File: src/rtl/pipe_hazard_ctrl_pkg.sv
// Shared constants and types for the hazard/operand-delivery unit.
// Stage indices follow producer age: exe is the youngest source.
package pipe_hazard_ctrl_pkg;

    localparam int STG_EXE  = 0;
    localparam int STG_MEM  = 1;
    localparam int STG_WB   = 2;
    localparam int ZERO_REG = 0;

    typedef enum logic [1:0] {
        SEL_ZERO  = 2'd0,
        SEL_RF    = 2'd1,
        SEL_STAGE = 2'd2
    } fwd_sel_t;

endpackage

File: src/rtl/pipe_hazard_ctrl_fwd_select.sv
// Resolves one source operand: zero, youngest matching producer, or regfile data.
// Purely combinational; flags when the chosen producer's value is not final yet.
module fwd_select
    import pipe_hazard_ctrl_pkg::*;
#(
    parameter int XLEN       = 32,
    parameter int REG_AW     = 5,
    parameter int FWD_STAGES = 3
) (
    input  logic                         used_i,
    input  logic [REG_AW-1:0]            addr_i,
    input  logic [XLEN-1:0]              rf_data_i,
    input  logic [FWD_STAGES*REG_AW-1:0] stg_rdaddr_i,
    input  logic [FWD_STAGES*XLEN-1:0]   stg_rddata_i,
    input  logic [FWD_STAGES-1:0]        stg_we_i,
    input  logic [FWD_STAGES-1:0]        stg_rdy_i,
    output logic [XLEN-1:0]              data_o,
    output logic                         not_rdy_o
);

    fwd_sel_t        sel;
    logic [XLEN-1:0] stg_dat;
    logic            stg_nrdy;

    always_comb begin
        sel      = SEL_ZERO;
        stg_dat  = '0;
        stg_nrdy = 1'b0;
        if (used_i && (int'(addr_i) != ZERO_REG)) begin
            sel = SEL_RF;
            // Walk oldest to youngest so the lowest index overrides.
            for (int i = FWD_STAGES - 1; i >= 0; i--) begin
                if (stg_we_i[i] && (stg_rdaddr_i[i*REG_AW +: REG_AW] == addr_i)) begin
                    sel      = SEL_STAGE;
                    stg_dat  = stg_rddata_i[i*XLEN +: XLEN];
                    stg_nrdy = ~stg_rdy_i[i];
                end
            end
        end
    end

    always_comb begin
        data_o    = '0;
        not_rdy_o = 1'b0;
        case (sel)
            SEL_RF:    data_o = rf_data_i;
            SEL_STAGE: begin
                data_o    = stg_dat;
                not_rdy_o = stg_nrdy;
            end
            default: begin
                data_o    = '0;
                not_rdy_o = 1'b0;
            end
        endcase
    end

endmodule

File: src/rtl/pipe_hazard_ctrl.sv
// Hazard detection, multi-cycle scoreboard and registered ID/EX operand stage.
// Stall/flush are combinational; operands appear one cycle after acceptance.
module pipe_hazard_ctrl
    import pipe_hazard_ctrl_pkg::*;
#(
    parameter int XLEN       = 32,
    parameter int REG_AW     = 5,
    parameter int FWD_STAGES = 3,
    parameter int CNT_W      = 32
) (
    input  logic                         clk_i,
    input  logic                         rst_i,
    input  logic                         id_valid_i,
    input  logic [REG_AW-1:0]            id_rs1_i,
    input  logic [REG_AW-1:0]            id_rs2_i,
    input  logic                         id_rs1_used_i,
    input  logic                         id_rs2_used_i,
    input  logic [XLEN-1:0]              id_rs1_data_i,
    input  logic [XLEN-1:0]              id_rs2_data_i,
    input  logic [REG_AW-1:0]            id_rd_i,
    input  logic                         id_md_i,
    input  logic [FWD_STAGES*REG_AW-1:0] stg_rdaddr_i,
    input  logic [FWD_STAGES*XLEN-1:0]   stg_rddata_i,
    input  logic [FWD_STAGES-1:0]        stg_we_i,
    input  logic [FWD_STAGES-1:0]        stg_rdy_i,
    input  logic                         md_done_i,
    input  logic [REG_AW-1:0]            md_rd_i,
    input  logic                         redirect_i,
    output logic                         stall_o,
    output logic                         flush_o,
    output logic                         ex_valid_o,
    output logic [XLEN-1:0]              ex_op1_o,
    output logic [XLEN-1:0]              ex_op2_o,
    output logic [CNT_W-1:0]             stall_cnt_o
);

    localparam int NREG = 1 << REG_AW;

    logic [XLEN-1:0]  op1, op2;
    logic             op1_nrdy, op2_nrdy;
    logic             md_hazard, accept;

    logic [NREG-1:0]  busy_q, busy_d;
    logic             ex_valid_q, ex_valid_d;
    logic [XLEN-1:0]  ex_op1_q, ex_op1_d, ex_op2_q, ex_op2_d;
    logic [CNT_W-1:0] stall_cnt_q, stall_cnt_d;

    fwd_select #(.XLEN(XLEN), .REG_AW(REG_AW), .FWD_STAGES(FWD_STAGES)) u_fwd_rs1 (
        .used_i(id_rs1_used_i), .addr_i(id_rs1_i), .rf_data_i(id_rs1_data_i),
        .stg_rdaddr_i(stg_rdaddr_i), .stg_rddata_i(stg_rddata_i),
        .stg_we_i(stg_we_i), .stg_rdy_i(stg_rdy_i),
        .data_o(op1), .not_rdy_o(op1_nrdy)
    );

    fwd_select #(.XLEN(XLEN), .REG_AW(REG_AW), .FWD_STAGES(FWD_STAGES)) u_fwd_rs2 (
        .used_i(id_rs2_used_i), .addr_i(id_rs2_i), .rf_data_i(id_rs2_data_i),
        .stg_rdaddr_i(stg_rdaddr_i), .stg_rddata_i(stg_rddata_i),
        .stg_we_i(stg_we_i), .stg_rdy_i(stg_rdy_i),
        .data_o(op2), .not_rdy_o(op2_nrdy)
    );

    // busy_q[0] is never set, so the WAW term needs no zero-register guard.
    always_comb begin
        md_hazard = (id_rs1_used_i && busy_q[id_rs1_i])
                  | (id_rs2_used_i && busy_q[id_rs2_i])
                  | busy_q[id_rd_i];
        stall_o   = id_valid_i & (op1_nrdy | op2_nrdy | md_hazard) & ~redirect_i;
        flush_o   = redirect_i;
        accept    = id_valid_i & ~stall_o & ~redirect_i;
    end

    always_comb begin
        busy_d = busy_q;
        if (md_done_i) busy_d[md_rd_i] = 1'b0;
        if (accept && id_md_i && (int'(id_rd_i) != ZERO_REG)) busy_d[id_rd_i] = 1'b1;
        busy_d[ZERO_REG] = 1'b0;

        ex_valid_d = 1'b0;
        ex_op1_d   = '0;
        ex_op2_d   = '0;
        if (!(redirect_i || stall_o)) begin
            ex_valid_d = id_valid_i;
            ex_op1_d   = op1;
            ex_op2_d   = op2;
        end

        stall_cnt_d = stall_cnt_q;
        if (stall_o && (stall_cnt_q != '1)) stall_cnt_d = stall_cnt_q + CNT_W'(1);
    end

    always_ff @(posedge clk_i) begin
        if (rst_i) begin
            busy_q      <= '0;
            ex_valid_q  <= 1'b0;
            ex_op1_q    <= '0;
            ex_op2_q    <= '0;
            stall_cnt_q <= '0;
        end else begin
            busy_q      <= busy_d;
            ex_valid_q  <= ex_valid_d;
            ex_op1_q    <= ex_op1_d;
            ex_op2_q    <= ex_op2_d;
            stall_cnt_q <= stall_cnt_d;
        end
    end

    assign ex_valid_o  = ex_valid_q;
    assign ex_op1_o    = ex_op1_q;
    assign ex_op2_o    = ex_op2_q;
    assign stall_cnt_o = stall_cnt_q;

endmodule

File: config.mk
export PLATFORM = ihp-sg13g2
export DESIGN_NAME = pipe_hazard_ctrl
export DESIGN_NICKNAME = d
export VERILOG_FILES = /design/src/rtl/pipe_hazard_ctrl_pkg.sv /design/src/rtl/pipe_hazard_ctrl_fwd_select.sv /design/src/rtl/pipe_hazard_ctrl.sv
export SDC_FILE = /design/constraint.sdc
export NUM_CORES = 1
export LEC_CHECK = 0
export BUFFER_PORTS_ARGS = -buffer_cell sg13g2_buf_2
export CAP_MARGIN = 20
export CORE_UTILIZATION = 55
export CTS_BUF_LIST = sg13g2_buf_4 sg13g2_buf_8 sg13g2_buf_16
export DETAILED_ROUTE_END_ITERATION = 7
export PLACE_DENSITY = 0.85
export SLEW_MARGIN = 10
export SYNTH_ARGS = -nofsm -noshare
export SYNTH_HDL_FRONTEND = slang
export SYNTH_SLANG_ARGS = --single-unit
export TNS_END_PERCENT = 10
File: constraint.sdc
create_clock -name clk_i -period 3.4 [get_ports clk_i]
set_clock_uncertainty 0.2 [all_clocks]
set_input_delay 0.51 -clock clk_i [delete_from_list [all_inputs] [get_ports clk_i]]
set_output_delay 0.51 -clock clk_i [all_outputs]
set_load 0.02 [all_outputs]
File: ihp-sg13g2_excerpts/config.mk
# Some lines of ihp-sg13g2/config.mk
# The design's config.mk overrides what is set with ?=.
export DONT_USE_CELLS += \
sg13g2_lgcp_1 \
sg13g2_sighold \
sg13g2_slgcp_1 \
sg13g2_dfrbp_2
export IO_PLACER_V ?= Metal2
export IO_PLACER_H ?= Metal3
export CORE_MARGIN ?= 17.5
export PLACE_DENSITY ?= 0.65
export MIN_ROUTING_LAYER    ?= Metal2
export MAX_ROUTING_LAYER    ?= Metal5
File: ihp-sg13g2_excerpts/tech.lef
# Some lines of ihp-sg13g2/lef/sg13g2_tech.lef
LAYER Metal1
  TYPE ROUTING ;
  DIRECTION HORIZONTAL ;
  PITCH 0.42 ;
  WIDTH 0.16 ;
END Metal1
LAYER Metal2
  TYPE ROUTING ;
  DIRECTION VERTICAL ;
  PITCH 0.48 ;
  WIDTH 0.20 ;
END Metal2
LAYER Metal3
  TYPE ROUTING ;
  DIRECTION HORIZONTAL ;
  PITCH 0.42 ;
  WIDTH 0.20 ;
END Metal3
LAYER Metal4
  TYPE ROUTING ;
  DIRECTION VERTICAL ;
  PITCH 0.48 ;
  WIDTH 0.20 ;
END Metal4
LAYER Metal5
  TYPE ROUTING ;
  DIRECTION HORIZONTAL ;
  PITCH 0.42 ;
  WIDTH 0.20 ;
END Metal5
# Some lines of ihp-sg13g2/lef/sg13g2_stdcell.lef
SITE CoreSite
  CLASS CORE ;
  SIZE 0.48 BY 3.78 ;
END CoreSite
File: ihp-sg13g2_excerpts/setRC.tcl
# Some lines of ihp-sg13g2/setRC.tcl
# Resistance in kohm and capacitance in pF, per um of wire. Final timing uses extracted values instead.
set_layer_rc -layer Metal2 -resistance 2.53519E-03 -capacitance 1.69121E-04
set_layer_rc -layer Metal3 -resistance 1.54329E-03 -capacitance 1.82832E-04
set_layer_rc -layer Metal4 -resistance 6.31424E-04 -capacitance 1.66454E-04
set_layer_rc -layer Metal5 -resistance 6.84051E-04 -capacitance 8.57431E-05
set_wire_rc -signal -resistance 2.07259E-03 -capacitance 1.73072E-04
set_wire_rc -clock -resistance 2.48603E-03 -capacitance 1.44812E-04
File: ihp-sg13g2_excerpts/cells.lib
/* Parts of the Liberty data used for synthesis and timing (excerpt, values as in the source).
   Cells: for some kinds of gate, the type with the most total area after synthesis of run 1. Some
   cells of the worst setup path after layout of run 1 are included. Delay tables are given for some
   arcs of that path, cut to the rows and columns near its slews and loads. Of an arc's conditions,
   only those that set its delay on the path are kept. Further tables are examples, with their first
   few index points only. Other cells, attributes and tables are omitted. */
/* ihp-sg13g2/lib/sg13g2_stdcell_typ_1p20V_25C.lib */
library (sg13g2_stdcell_typ_1p20V_25C) {
  delay_model : table_lookup;
  capacitive_load_unit (1,pf);
  leakage_power_unit : "1pW";
  time_unit : "1ns";
  voltage_unit : "1V";
  nom_temperature : 25;
  nom_voltage : 1.2;
  operating_conditions (sg13g2_stdcell_typ_1p20V_25C) {
    process : 1;
    temperature : 25;
    voltage : 1.2;
  }
  power_lut_template (POWER_7x7ds1) {
    variable_1 : input_transition_time;
    variable_2 : total_output_net_capacitance;
  }
  lu_table_template (TIMING_DELAY_7x7ds1) {
    variable_1 : input_net_transition;
    variable_2 : total_output_net_capacitance;
  }
  power_lut_template (passive_POWER_7x1ds1) {
    variable_1 : input_transition_time;
  }
  cell (sg13g2_buf_1) {
    area : 7.2576;
    pin (X) {
      direction : "output";
      function : "A";
      timing () {
        related_pin : "A";
        timing_sense : positive_unate;
        timing_type : combinational;
        cell_rise (TIMING_DELAY_7x7ds1) {
          index_1 ("0.0966, 0.174");
          index_2 ("0.001, 0.0234, 0.039");
          values ( \
            "0.0829743, 0.149228, 0.192875", \
            "0.103788, 0.170779, 0.214343" \
          );
        }
      }
    }
    pin (A) {
      direction : "input";
      capacitance : 0.00226339;
    }
  }
  cell (sg13g2_dfrbpq_1) {
    area : 48.9888;
    cell_leakage_power : 510.516;
    pin (Q) {
      direction : "output";
      function : "IQ";
    }
    pin (CLK) {
      direction : "input";
      capacitance : 0.00276968;
      internal_power () {
        rise_power (passive_POWER_7x1ds1) {
          index_1 ("0.0186, 0.0966");
          values ( \
            "0.0110468, 0.0106605" \
          );
        }
      }
    }
    pin (D) {
      direction : "input";
      capacitance : 0.00141962;
    }
    pin (RESET_B) {
      direction : "input";
      capacitance : 0.00508666;
    }
    ff (IQ,IQN) {
      clear : "RESET_B'";
      clocked_on : "CLK";
      next_state : "D";
    }
  }
  cell (sg13g2_mux2_1) {
    area : 18.144;
    cell_leakage_power : 246.339;
    pin (X) {
      direction : "output";
      function : "(!S*A0)+(S*A1)";
      timing () {
        related_pin : "A0";
        timing_sense : positive_unate;
        timing_type : combinational;
        cell_fall (TIMING_DELAY_7x7ds1) {
          index_1 ("0.0186, 0.0966, 0.174");
          index_2 ("0.001, 0.0234");
          values ( \
            "0.0971854, 0.171616", \
            "0.128783, 0.204304", \
            "0.152721, 0.23051" \
          );
        }
      }
      internal_power () {
        related_pin : "S";
        rise_power (POWER_7x7ds1) {
          index_1 ("0.0186, 0.0966, 0.174");
          index_2 ("0.001, 0.0234");
          values ( \
            "0.00907677, 0.00945737", \
            "0.00898543, 0.00934673", \
            "0.00895423, 0.00924473" \
          );
        }
      }
    }
    pin (A0) {
      direction : "input";
      capacitance : 0.00278055;
    }
    pin (A1) {
      direction : "input";
      capacitance : 0.00288461;
    }
    pin (S) {
      direction : "input";
      capacitance : 0.00505031;
    }
  }
  cell (sg13g2_nand3_1) {
    area : 9.072;
    pin (Y) {
      direction : "output";
      function : "!(A*B*C)";
      timing () {
        related_pin : "C";
        timing_sense : negative_unate;
        timing_type : combinational;
        cell_fall (TIMING_DELAY_7x7ds1) {
          index_1 ("0.0186, 0.0966");
          index_2 ("0.001, 0.0234");
          values ( \
            "0.0571511, 0.192513", \
            "0.0828929, 0.223763" \
          );
        }
      }
    }
    pin (A) {
      direction : "input";
      capacitance : 0.00287977;
    }
    pin (B) {
      direction : "input";
      capacitance : 0.00300949;
    }
    pin (C) {
      direction : "input";
      capacitance : 0.00297917;
    }
  }
  cell (sg13g2_nor2_1) {
    area : 7.2576;
    pin (Y) {
      direction : "output";
      function : "!(A+B)";
      timing () {
        related_pin : "B";
        timing_sense : negative_unate;
        timing_type : combinational;
        cell_rise (TIMING_DELAY_7x7ds1) {
          index_1 ("0.174, 0.3294");
          index_2 ("0.001, 0.0234");
          values ( \
            "0.0706742, 0.236449", \
            "0.0875366, 0.294866" \
          );
        }
      }
    }
    pin (A) {
      direction : "input";
      capacitance : 0.00304068;
    }
    pin (B) {
      direction : "input";
      capacitance : 0.00291906;
    }
  }
  cell (sg13g2_nor2b_1) {
    area : 9.072;
    cell_leakage_power : 130.258;
    pin (Y) {
      direction : "output";
      function : "!(A+!B_N)";
    }
    pin (A) {
      direction : "input";
      capacitance : 0.00292348;
    }
    pin (B_N) {
      direction : "input";
      capacitance : 0.00226593;
    }
  }
  cell (sg13g2_o21ai_1) {
    area : 9.072;
    cell_leakage_power : 126.64;
    pin (Y) {
      direction : "output";
      function : "!((A1+A2)*B1)";
      timing () {
        related_pin : "A2";
        timing_sense : negative_unate;
        timing_type : combinational;
        cell_rise (TIMING_DELAY_7x7ds1) {
          index_1 ("0.0186, 0.0966, 0.174");
          index_2 ("0.001, 0.0234");
          values ( \
            "0.0584838, 0.216364", \
            "0.0878974, 0.251992", \
            "0.108542, 0.286795" \
          );
        }
      }
    }
    pin (A1) {
      direction : "input";
      capacitance : 0.00337155;
    }
    pin (A2) {
      direction : "input";
      capacitance : 0.0033406;
    }
    pin (B1) {
      direction : "input";
      capacitance : 0.00320963;
    }
  }
  cell (sg13g2_or3_1) {
    area : 12.7008;
    pin (X) {
      direction : "output";
      function : "(A+B+C)";
      timing () {
        related_pin : "B";
        timing_sense : positive_unate;
        timing_type : combinational;
        cell_fall (TIMING_DELAY_7x7ds1) {
          index_1 ("0.0186, 0.0966");
          index_2 ("0.001, 0.0234, 0.039");
          values ( \
            "0.128107, 0.203094, 0.240933", \
            "0.156272, 0.231527, 0.269774" \
          );
        }
      }
    }
    pin (A) {
      direction : "input";
      capacitance : 0.00259423;
    }
    pin (B) {
      direction : "input";
      capacitance : 0.00252763;
    }
    pin (C) {
      direction : "input";
      capacitance : 0.00240308;
    }
  }
  cell (sg13g2_xnor2_1) {
    area : 14.5152;
    pin (Y) {
      direction : "output";
      function : "!(A^B)";
      timing () {
        related_pin : "A";
        timing_sense : positive_unate;
        timing_type : combinational;
        when : "B";
        cell_rise (TIMING_DELAY_7x7ds1) {
          index_1 ("0.0966, 0.174");
          index_2 ("0.001, 0.0234");
          values ( \
            "0.10391, 0.172873", \
            "0.125105, 0.195179" \
          );
        }
      }
    }
    pin (A) {
      direction : "input";
      capacitance : 0.00562179;
    }
    pin (B) {
      direction : "input";
      capacitance : 0.00508831;
    }
  }
}
# Use of the excerpt's cells after synthesis of run 1
[synth_cells_by_type] cell="dfrbpq_1" count=128 area_um2=6270.6
[synth_cells_by_type] cell="mux2_1" count=161 area_um2=2921.2
[synth_cells_by_type] cell="o21ai_1" count=79 area_um2=716.7
[synth_cells_by_type] cell="nor2b_1" count=64 area_um2=580.6
[synth_cells_by_type] cell="buf_1" count=63 area_um2=457.2
[synth_cells_by_type] cell="nor2_1" count=35 area_um2=254.0
[synth_cells_by_type] cell="nand3_1" count=23 area_um2=208.7
[synth_cells_by_type] cell="xnor2_1" count=12 area_um2=174.2
[synth_cells_by_type] cell="or3_1" count=12 area_um2=152.4
[synth_cells_by_type] cell="other types (25)" count=361 area_um2=4445.7
[synth_cells_by_type] cell="total" count=938 area_um2=16181.3

# Slew, load and delay along the final worst setup path of run 1
# Extracted parasitics: loads include the wires, and delays are computed at the effective capacitance, not at the whole load.
[layout_launch] path_type="input-to-output" port_arrival_ns=0.5100
[layout_path_arcs] cell="buf_2" pins="A to X" edge_in_out="rise to rise" input_wire_delay_ns=0.0001 input_slew_ns=0.0002 load_cap_pF=0.0114 cell_delay_ns=0.0630
[layout_path_arcs] cell="buf_2" pins="A to X" edge_in_out="rise to rise" input_wire_delay_ns=0.0001 input_slew_ns=0.0331 load_cap_pF=0.0636 cell_delay_ns=0.1558
[layout_path_arcs] cell="buf_1" pins="A to X" edge_in_out="rise to rise" input_wire_delay_ns=0.0022 input_slew_ns=0.1360 load_cap_pF=0.0326 cell_delay_ns=0.1858
[layout_path_arcs] cell="xnor2_1" pins="A to Y" edge_in_out="rise to rise" input_wire_delay_ns=0.0001 input_slew_ns=0.1387 load_cap_pF=0.0037 cell_delay_ns=0.1239
[layout_path_arcs] cell="nand3_1" pins="C to Y" edge_in_out="rise to fall" input_wire_delay_ns=0.0000 input_slew_ns=0.0711 load_cap_pF=0.0081 cell_delay_ns=0.1183
[layout_path_arcs] cell="or3_1" pins="B to X" edge_in_out="fall to fall" input_wire_delay_ns=0.0001 input_slew_ns=0.0938 load_cap_pF=0.0040 cell_delay_ns=0.1654
[layout_path_arcs] cell="mux2_1" pins="A0 to X" edge_in_out="fall to fall" input_wire_delay_ns=0.0000 input_slew_ns=0.0368 load_cap_pF=0.0039 cell_delay_ns=0.1141
[layout_path_arcs] cell="o21ai_1" pins="A2 to Y" edge_in_out="fall to rise" input_wire_delay_ns=0.0000 input_slew_ns=0.0371 load_cap_pF=0.0148 cell_delay_ns=0.1632
[layout_path_arcs] cell="or3_1" pins="B to X" edge_in_out="rise to rise" input_wire_delay_ns=0.0001 input_slew_ns=0.1747 load_cap_pF=0.0398 cell_delay_ns=0.2405
[layout_path_arcs] cell="nand2_1" pins="B to Y" edge_in_out="rise to fall" input_wire_delay_ns=0.0010 input_slew_ns=0.1672 load_cap_pF=0.0260 cell_delay_ns=0.2050
[layout_path_arcs] cell="nor2_1" pins="B to Y" edge_in_out="fall to rise" input_wire_delay_ns=0.0002 input_slew_ns=0.1755 load_cap_pF=0.0094 cell_delay_ns=0.1330
[layout_path_arcs] cell="buf_2" pins="A to X" edge_in_out="rise to rise" input_wire_delay_ns=0.0002 input_slew_ns=0.1150 load_cap_pF=0.0267 cell_delay_ns=0.1391
[layout_path_end] arrival_time_ns=2.3217 t_required_ns=2.6900 slack_ns=0.3683

==> run_results.csv, run 1 <==
group,metric,value,unit
timing,grt_setup_unrepaired,"false",
floorplan,core_area,29100,um^2
pwr,p_clk_share,43.9,%
pwr,p_leak,638,nW
placed_design,hpwl,37300,um
detailed_routing,num_vias,9338,
floorplan,die_h,207,um
detailed_routing,drc,0,
timing,drv_fanout,1,
grt,grt_overflow,0,
flow_run,max_cap_viol_count,0,
yosys,synthCells,938,
placed_design,placed_area,19800,um^2
layout,stdcell_area,21300,um^2
pwr,netSwitchingFraction,18.3,%
yosys,ys_ff_latch,128,
floorplan,start_util,55.7,%
pwr,power.switching,823,uW
clocking,cts_hold_buf,0,
yosys,seq_area_frac_synth,38.8,%
clocking,path_clk_slew,0.02,ns
yosys,synthTopCellsByArea,"dfrbpq_1 39%, mux2_1 18%, mux4_1 4.5%, o21ai_1 4.4%, nor2b_1 3.6%",
grt,grt_usage,14.4,%
layout,syn2layout_area_growth,31.5,%
timing,slew_violations,0,
yosys,synth.avg_cell_area,17.3,um^2
detailed_routing,drtAntennaViolNets,0,
grt,grt_max_degree,17,
layout,drive_above_1_share,25.4,%
floorplan,pin_count,308,
timing,worstMarginPinSlew,0.497,ns
setup_path,cp-end-kind,"output port",
setup_path,cp.arrival,2.32,ns
clocking,ctsHtreeMaxLevel,5,
yosys,synth_cell_types,34,
clocking,clockBufferDepth,3,
timing,fin_tns_setup,0,ns
detailed_routing,drt_iter0_drc,678,
placed_design,port_buffers,307,
min_path,hold_depth,2,
detailed_routing,routed_via_density,6.54,
setup_path,worstPathCellList,"buf_2 -> buf_2 -> buf_1 -> xnor2_1 -> nand3_1 -> or3_1 -> mux2_1 -> o21ai_1 -> or3_1 -> nand2_1 -> nor2_1 -> buf_2",
grt,grt_pass1_wl,69200,um
setup_path,reg2reg_slack,1.09,ns
yosys,yosysTopAreaCellShare,38.8,%
timing,hold_violations,0,
clocking,cts_made_buffers,49,
timing,post-route-period-util,89.2,%
setup_path,slowest_delay,0.24,ns
grt,grt_pass1_vias,8995,
pwr,intPower,3.67,mW
grt,antenna_found_initial,0,
clocking,cts_tree,"done",
clocking,clockRootBuffer,"buf_8",
pwr,seq_power_share,46.1,%
run_status,status,"complete, but fails checks",
floorplan,rows,45,
yosys,synth_area,16200,um^2
setup_path,ff2ff_path_depth,11,
min_path,hold_end,"stall_cnt_o[30]$_SDFFE_PP0P_",
floorplan,die_width,207,um
clocking,cts_resized,0,
setup_path,crit_top_cell,"buf_2",
detailed_routing,drtPass1Iterations,4,
clocking,cts_setup_buffers,0,
setup_path,worstSetupPathType,"in -> out",
pwr,powerDensity,211,nW/um^2
run_status,violations,"fanout limit",
yosys,synthFlopType,"dfrbpq_1",
detailed_routing,finalWirelength,47400,um
floorplan,nWellTaps,0,
pwr,combPwrFrac,9.9,%
setup_path,r2r-end,"ex_op2_o[6]$_SDFF_PP0_",
floorplan,die_area,42700,um^2
yosys,ys_warn_count,1,
layout,num_antenna_cells,0,
placed_design,gp_congestion,0.524,
pwr,power,4.49,mW
timing,fmax,0.330,GHz
detailed_routing,wl_per_cell,33.2,um
clocking,clk_latency,0.37,ns
min_path,min_path_type,"reg -> reg",
timing,finalSetupViolCount,0,
clocking,cts_num_sinks,128,
timing,period_minus_slack,3.03,ns
setup_path,slowest_stage,"or3_1",
layout,post-route-util,73.2,%
pwr,irDropWorstVdd,2.33,mV
setup_path,startpoint_type,"primary input",
timing,max_slew_margin,80.2,%
setup_path,worstPathMaxFanout,8,
min_path,min-delay-start,"stall_cnt_o[30]$_SDFFE_PP0P_",
setup_path,cp_data_required_time,2.69,ns
setup_path,r2r-start,"busy_q[11]$_SDFF_PP0_",
layout,finalNetCount,1638,
yosys,yosys.area.top_type,"dfrbpq_1",
==> sequential cells by signal, summed over array words and instances, names as in the netlist <==
name,flops
busy_q,31
ex_op1_o,32
stall_cnt_o,32
ex_op2_o,32
ex_valid_o,1
==> layout make-up <==
type,instances,area [um^2]
clock buffers,49,1500
fillers,1285,7780
inverters,13,70.8
multi-input cells,703,9000
flip-flops and latches,128,6270
tie cells,128,929
repair buffers,406,3510
==> metrics by stage <==
stage | instances | setup WS, ns | hold slack, ns
2_1_floorplan | 1065 | 0.777 | 0.134
3_3_place_gp | 1378 | 0.443 | 0.112
3_5_place_dp | 1378 | 0.376 | 0.116
4_1_cts | 1427 | 0.397 | 0.116
5_1_grt | 1427 | 0.210 | 0.106
6_report | 1427 | 0.368 | 0.117
==> cell families (layout without fill, tap and decap cells) <==
family | Yosys count | after routing | synth area share, %
AOI/OAI and AO/OA | 171 | 171 | 11.3
xor gates and xnor gates | 30 | 30 | 2.69
buffers and inverters | 106 | 468 | 5.58
DFF | 128 | 128 | 38.8
muxes | 180 | 180 | 22.5
other | 1 | 128 | 0.0449
and+or+nand+nor | 322 | 322 | 19.1
==> metal layers <==
layer	wire (um)	share of wire, %	global-route usage, %
Metal2	24700	52	38.9
Metal4	3420	7.2	0.553
Metal5	61	0.13	0
Metal3	19200	41	20.2
==> worst max-delay path by stage <==
stage                      from                       to  slack [ns]  cells past startpoint
floorplan           id_rs2_i[2]                  stall_o        0.78                     11
global placement    id_rs2_i[2]                  stall_o        0.44                     12
detailed placement  id_rs1_i[3]  ex_op1_o[18]$_SDFF_PP0_        0.38                     11
CTS                 id_rs2_i[2]                  stall_o        0.40                     12
global route        id_rs2_i[2]                  stall_o        0.21                     12
finish              id_rs2_i[2]                  stall_o        0.37                     12
==> worst max-delay path: cells and delay by family <==
kind / cells / cell delay, ns
buffers and inverters: 4 / 0.55
XOR/XNOR: 1 / 0.12
AO/OA/AOI/OAI: 1 / 0.16
multiplexers: 1 / 0.11
AND/OR/NAND/NOR: 5 / 0.86
==> cells in the mapped netlist, types with 11 or more instances <==
library cell and n:
inv_1 13, nand4_1 16, xor2_1 18, nand2b_1 18
nor2_1 35, nor4_1 11, buf_1 63, a22oi_1 36
o21ai_1 79, mux4_1 19, and3_1 38, mux2_1 161
nand3_1 23, a21oi_1 17, buf_2 20, xnor2_1 12
a221oi_1 36, nor3_1 21, dfrbpq_1 128, nand2_1 56
nor2b_1 64, or3_1 12
==> cells in the final DEF, fill, tap and decap left out, types with 17 or more instances in the layout <==
cell type | Yosys | layout
mux2_1 | 161 | 161
tiehi | 1 | 128
nor2b_1 | 64 | 64
nand2_1 | 56 | 56
mux4_1 | 19 | 19
xor2_1 | 18 | 18
a21oi_1 | 17 | 17
dfrbpq_1 | 128 | 128
nand2b_1 | 18 | 18
nor2_1 | 35 | 35
buf_2 | 20 | 309
buf_1 | 63 | 97
a22oi_1 | 36 | 36
nor3_1 | 21 | 21
o21ai_1 | 79 | 79
nand3_1 | 23 | 23
and3_1 | 38 | 38
buf_8 | 2 | 33
a221oi_1 | 36 | 36
==> power by group through the flow <==
stage	sequential, mW	combinational [mW]	clock (mW)
after floorplan	2.10	0.248	0
after CTS	2.07	0.435	1.97
after global placement	2.09	0.420	0
after global routing	2.07	0.477	2.05
after detailed placement	2.09	0.428	0
final	2.07	0.447	1.97
Power figures use the tool's default switching activity.
==> run 2, diff against run 1 <==
--- a/config.mk
+++ b/config.mk
@@ -7,10 +7,10 @@
 export LEC_CHECK = 0
 export BUFFER_PORTS_ARGS = -buffer_cell sg13g2_buf_2
 export CAP_MARGIN = 20
-export CORE_UTILIZATION = 55
+export CORE_UTILIZATION = 54
 export CTS_BUF_LIST = sg13g2_buf_4 sg13g2_buf_8 sg13g2_buf_16
 export DETAILED_ROUTE_END_ITERATION = 7
-export PLACE_DENSITY = 0.85
+export PLACE_DENSITY = 0.83
 export SLEW_MARGIN = 10
 export SYNTH_ARGS = -nofsm -noshare
 export SYNTH_HDL_FRONTEND = slang
==> constraint.sdc (replaced) <==
create_clock -name clk_i -period 3.3 [get_ports clk_i]
set_clock_uncertainty 0.2 [all_clocks]
set_input_delay 0.495 -clock clk_i [delete_from_list [all_inputs] [get_ports clk_i]]
set_output_delay 0.495 -clock clk_i [all_outputs]
set_load 0.02 [all_outputs]
==> run_results.csv, run 2 (same netlist as run 1, synthesis figures left out) <==
group,metric,value,unit
grt,globalRoutemetal2Util,35.4,%
detailed_routing,drc,0,
pwr,power,4.62,mW
timing,grt_setup_unrepaired,"false",
grt,top_usage_layer,"Metal2",
setup_path,reg2reg_slack,1.05,ns
detailed_routing,wl_metal3,19600,um
setup_path,cp-end-kind,"output port",
layout,n_fill_cell,1325,
clocking,cts_tree,"done",
setup_path,cp_data_required_time,2.60,ns
detailed_routing,drtPass1Iterations,5,
placed_design,dpl_worst_slack,0.375,ns
layout,mostFrequentLayoutCell,"buf_2",
setup_path,worstPathMaxFanout,8,
floorplan,die_area,43300,um^2
grt,antenna_found_initial,0,
detailed_routing,routed_via_density,6.34,
clocking,clk_latency,0.37,ns
clocking,path_clk_slew,0.02,ns
setup_path,critPathLaunch,"id_rs2_i[2]",
layout,fin_cells,1430,
detailed_routing,num_vias,9064,
layout,syn2layout_area_growth,31.7,%
placed_design,port_buffers,307,
layout,layout_common_cells,"310 x buf_2, 161 x mux2_1, 128 x dfrbpq_1, 128 x tiehi, 98 x buf_1",
clocking,cts_made_buffers,49,
pwr,irDropWorstVdd,3.98,mV
detailed_routing,wl_per_cell,32.3,um
setup_path,slowest_delay,0.26,ns
floorplan,core_area,29400,um^2
grt,grt_use_metal3,20.0,%
timing,post-route-period-util,88.1,%
layout,drive_above_1_share,25.5,%
setup_path,cp.arrival,2.21,ns
timing,period_minus_slack,2.91,ns
layout,num_antenna_cells,0,
floorplan,die_h,208,um
pwr,p_leak,653,nW
timing,fmax,0.344,GHz
layout,register_area,6270,um^2
grt,grt_max_degree,17,
clocking,cts_resized,0,
floorplan,die_width,208,um
grt,grt_overflow,0,
timing,finalWorstSetupSlack,0.394,ns
placed_design,dp.cells,1381,
grt,grt_usage,13.7,%
layout,finalNetCount,1641,
clocking,cts_hold_buf,0,
detailed_routing,drtAntennaViolNets,0,
timing,hold_violations,0,
clocking,clockBufferDepth,3,
setup_path,r2r-start,"busy_q[19]$_SDFF_PP0_",
setup_path,worstSetupPathType,"in -> out",
run_status,status,"complete, but fails checks",
timing,slew_violations,0,
floorplan,pin_count,308,
flow_run,max_cap_viol_count,0,
run_status,violations,"fanout limit",
detailed_routing,drt-metal2-wl,23700,um
grt,grt_pass1_vias,8901,
floorplan,nWellTaps,0,
placed_design,gp_congestion,0.506,
clocking,cts_num_sinks,128,
placed_design,hpwl,36900,um
setup_path,startpoint_type,"primary input",
min_path,min_path_type,"reg -> reg",
floorplan,rows,45,
detailed_routing,finalWirelength,46200,um
floorplan,start_util,55.1,%
clocking,clockRootBuffer,"buf_8",
detailed_routing,drt_iter0_drc,768,
min_path,min-delay-start,"stall_cnt_o[30]$_SDFFE_PP0P_",
grt,use_metal4,0.820,%
setup_path,slowest_stage,"buf_1",
timing,drv_fanout,1,
layout,multiInputGateArea,9000,um^2
timing,worstMarginPinSlew,0.670,ns
timing,finalSetupViolCount,0,
clocking,cts_setup_buffers,0,
grt,grt_pass1_wl,66300,um
detailed_routing,wl_metal4,2820,um
timing,fin_tns_setup,0,ns
timing,max_slew_margin,73.3,%
clocking,ctsHtreeMaxLevel,5,
setup_path,worstPathCellList,"buf_2 -> buf_1 -> xnor2_1 -> nand3_1 -> or3_1 -> mux2_1 -> o21ai_1 -> or3_1 -> nand2_1 -> nor2_1 -> buf_2",
pwr,powerDensity,217,nW/um^2
## run 2: cell types whose count changed in the layout (fill, tap and decap cells not counted), sizes merged
cell  previous run  this run
buf            455       458
## run 2: path summary, 6_finish.rpt
kind | end | depth (start not counted)
max | stall_o | 11
min | stall_cnt_o[30]$_SDFFE_PP0P_ | 2
max reg2reg | stall_cnt_o[25]$_SDFFE_PP0P_ | 10
min reg2reg | stall_cnt_o[30]$_SDFFE_PP0P_ | 2
## run 2: metal layers
layer	up-vias	part of all wire [%]
Metal4	6	6.1
Metal2	4212	51
Metal1	4418	-
Metal3	428	42
Metal5	-	0.15
## run 2: area by class of cell
| class | instances | area share, % |
|---|---|---|
| tie cells | 128 | 4.36 |
| multi-input cells | 703 | 42.2 |
| flip-flops and latches | 128 | 29.4 |
| repair buffers | 409 | 16.6 |
| inverters | 13 | 0.332 |
| clock buffers | 49 | 7.06 |
## run 2: report_power, final
group          internal [mW]  switching [mW]  total (mW)
Clock                   1.43           0.591        2.03
Combinational          0.218           0.240       0.458
Sequential              2.13         0.00612        2.14
Total                   3.78           0.837        4.62
## run 2: critical path, delay by kind of cell
| kind | cells | cell delay, ns |
|---|---|---|
| buf+inv | 3 | 0.48 |
| simple gates | 5 | 0.79 |
| compound gates | 1 | 0.17 |
| mux | 1 | 0.11 |
| xor+xnor | 1 | 0.16 |
## run 2: through the flow
step	utilization (%)	hold WS [ns]	cell area [um^2]
final	72.5	0.118	21300
after global placement	67.4	0.121	19800
after CTS	72.5	0.0894	21300
after detailed placement	67.4	0.123	19800
after floorplan	-	0.134	17100
after global routing	72.5	0.0882	21300
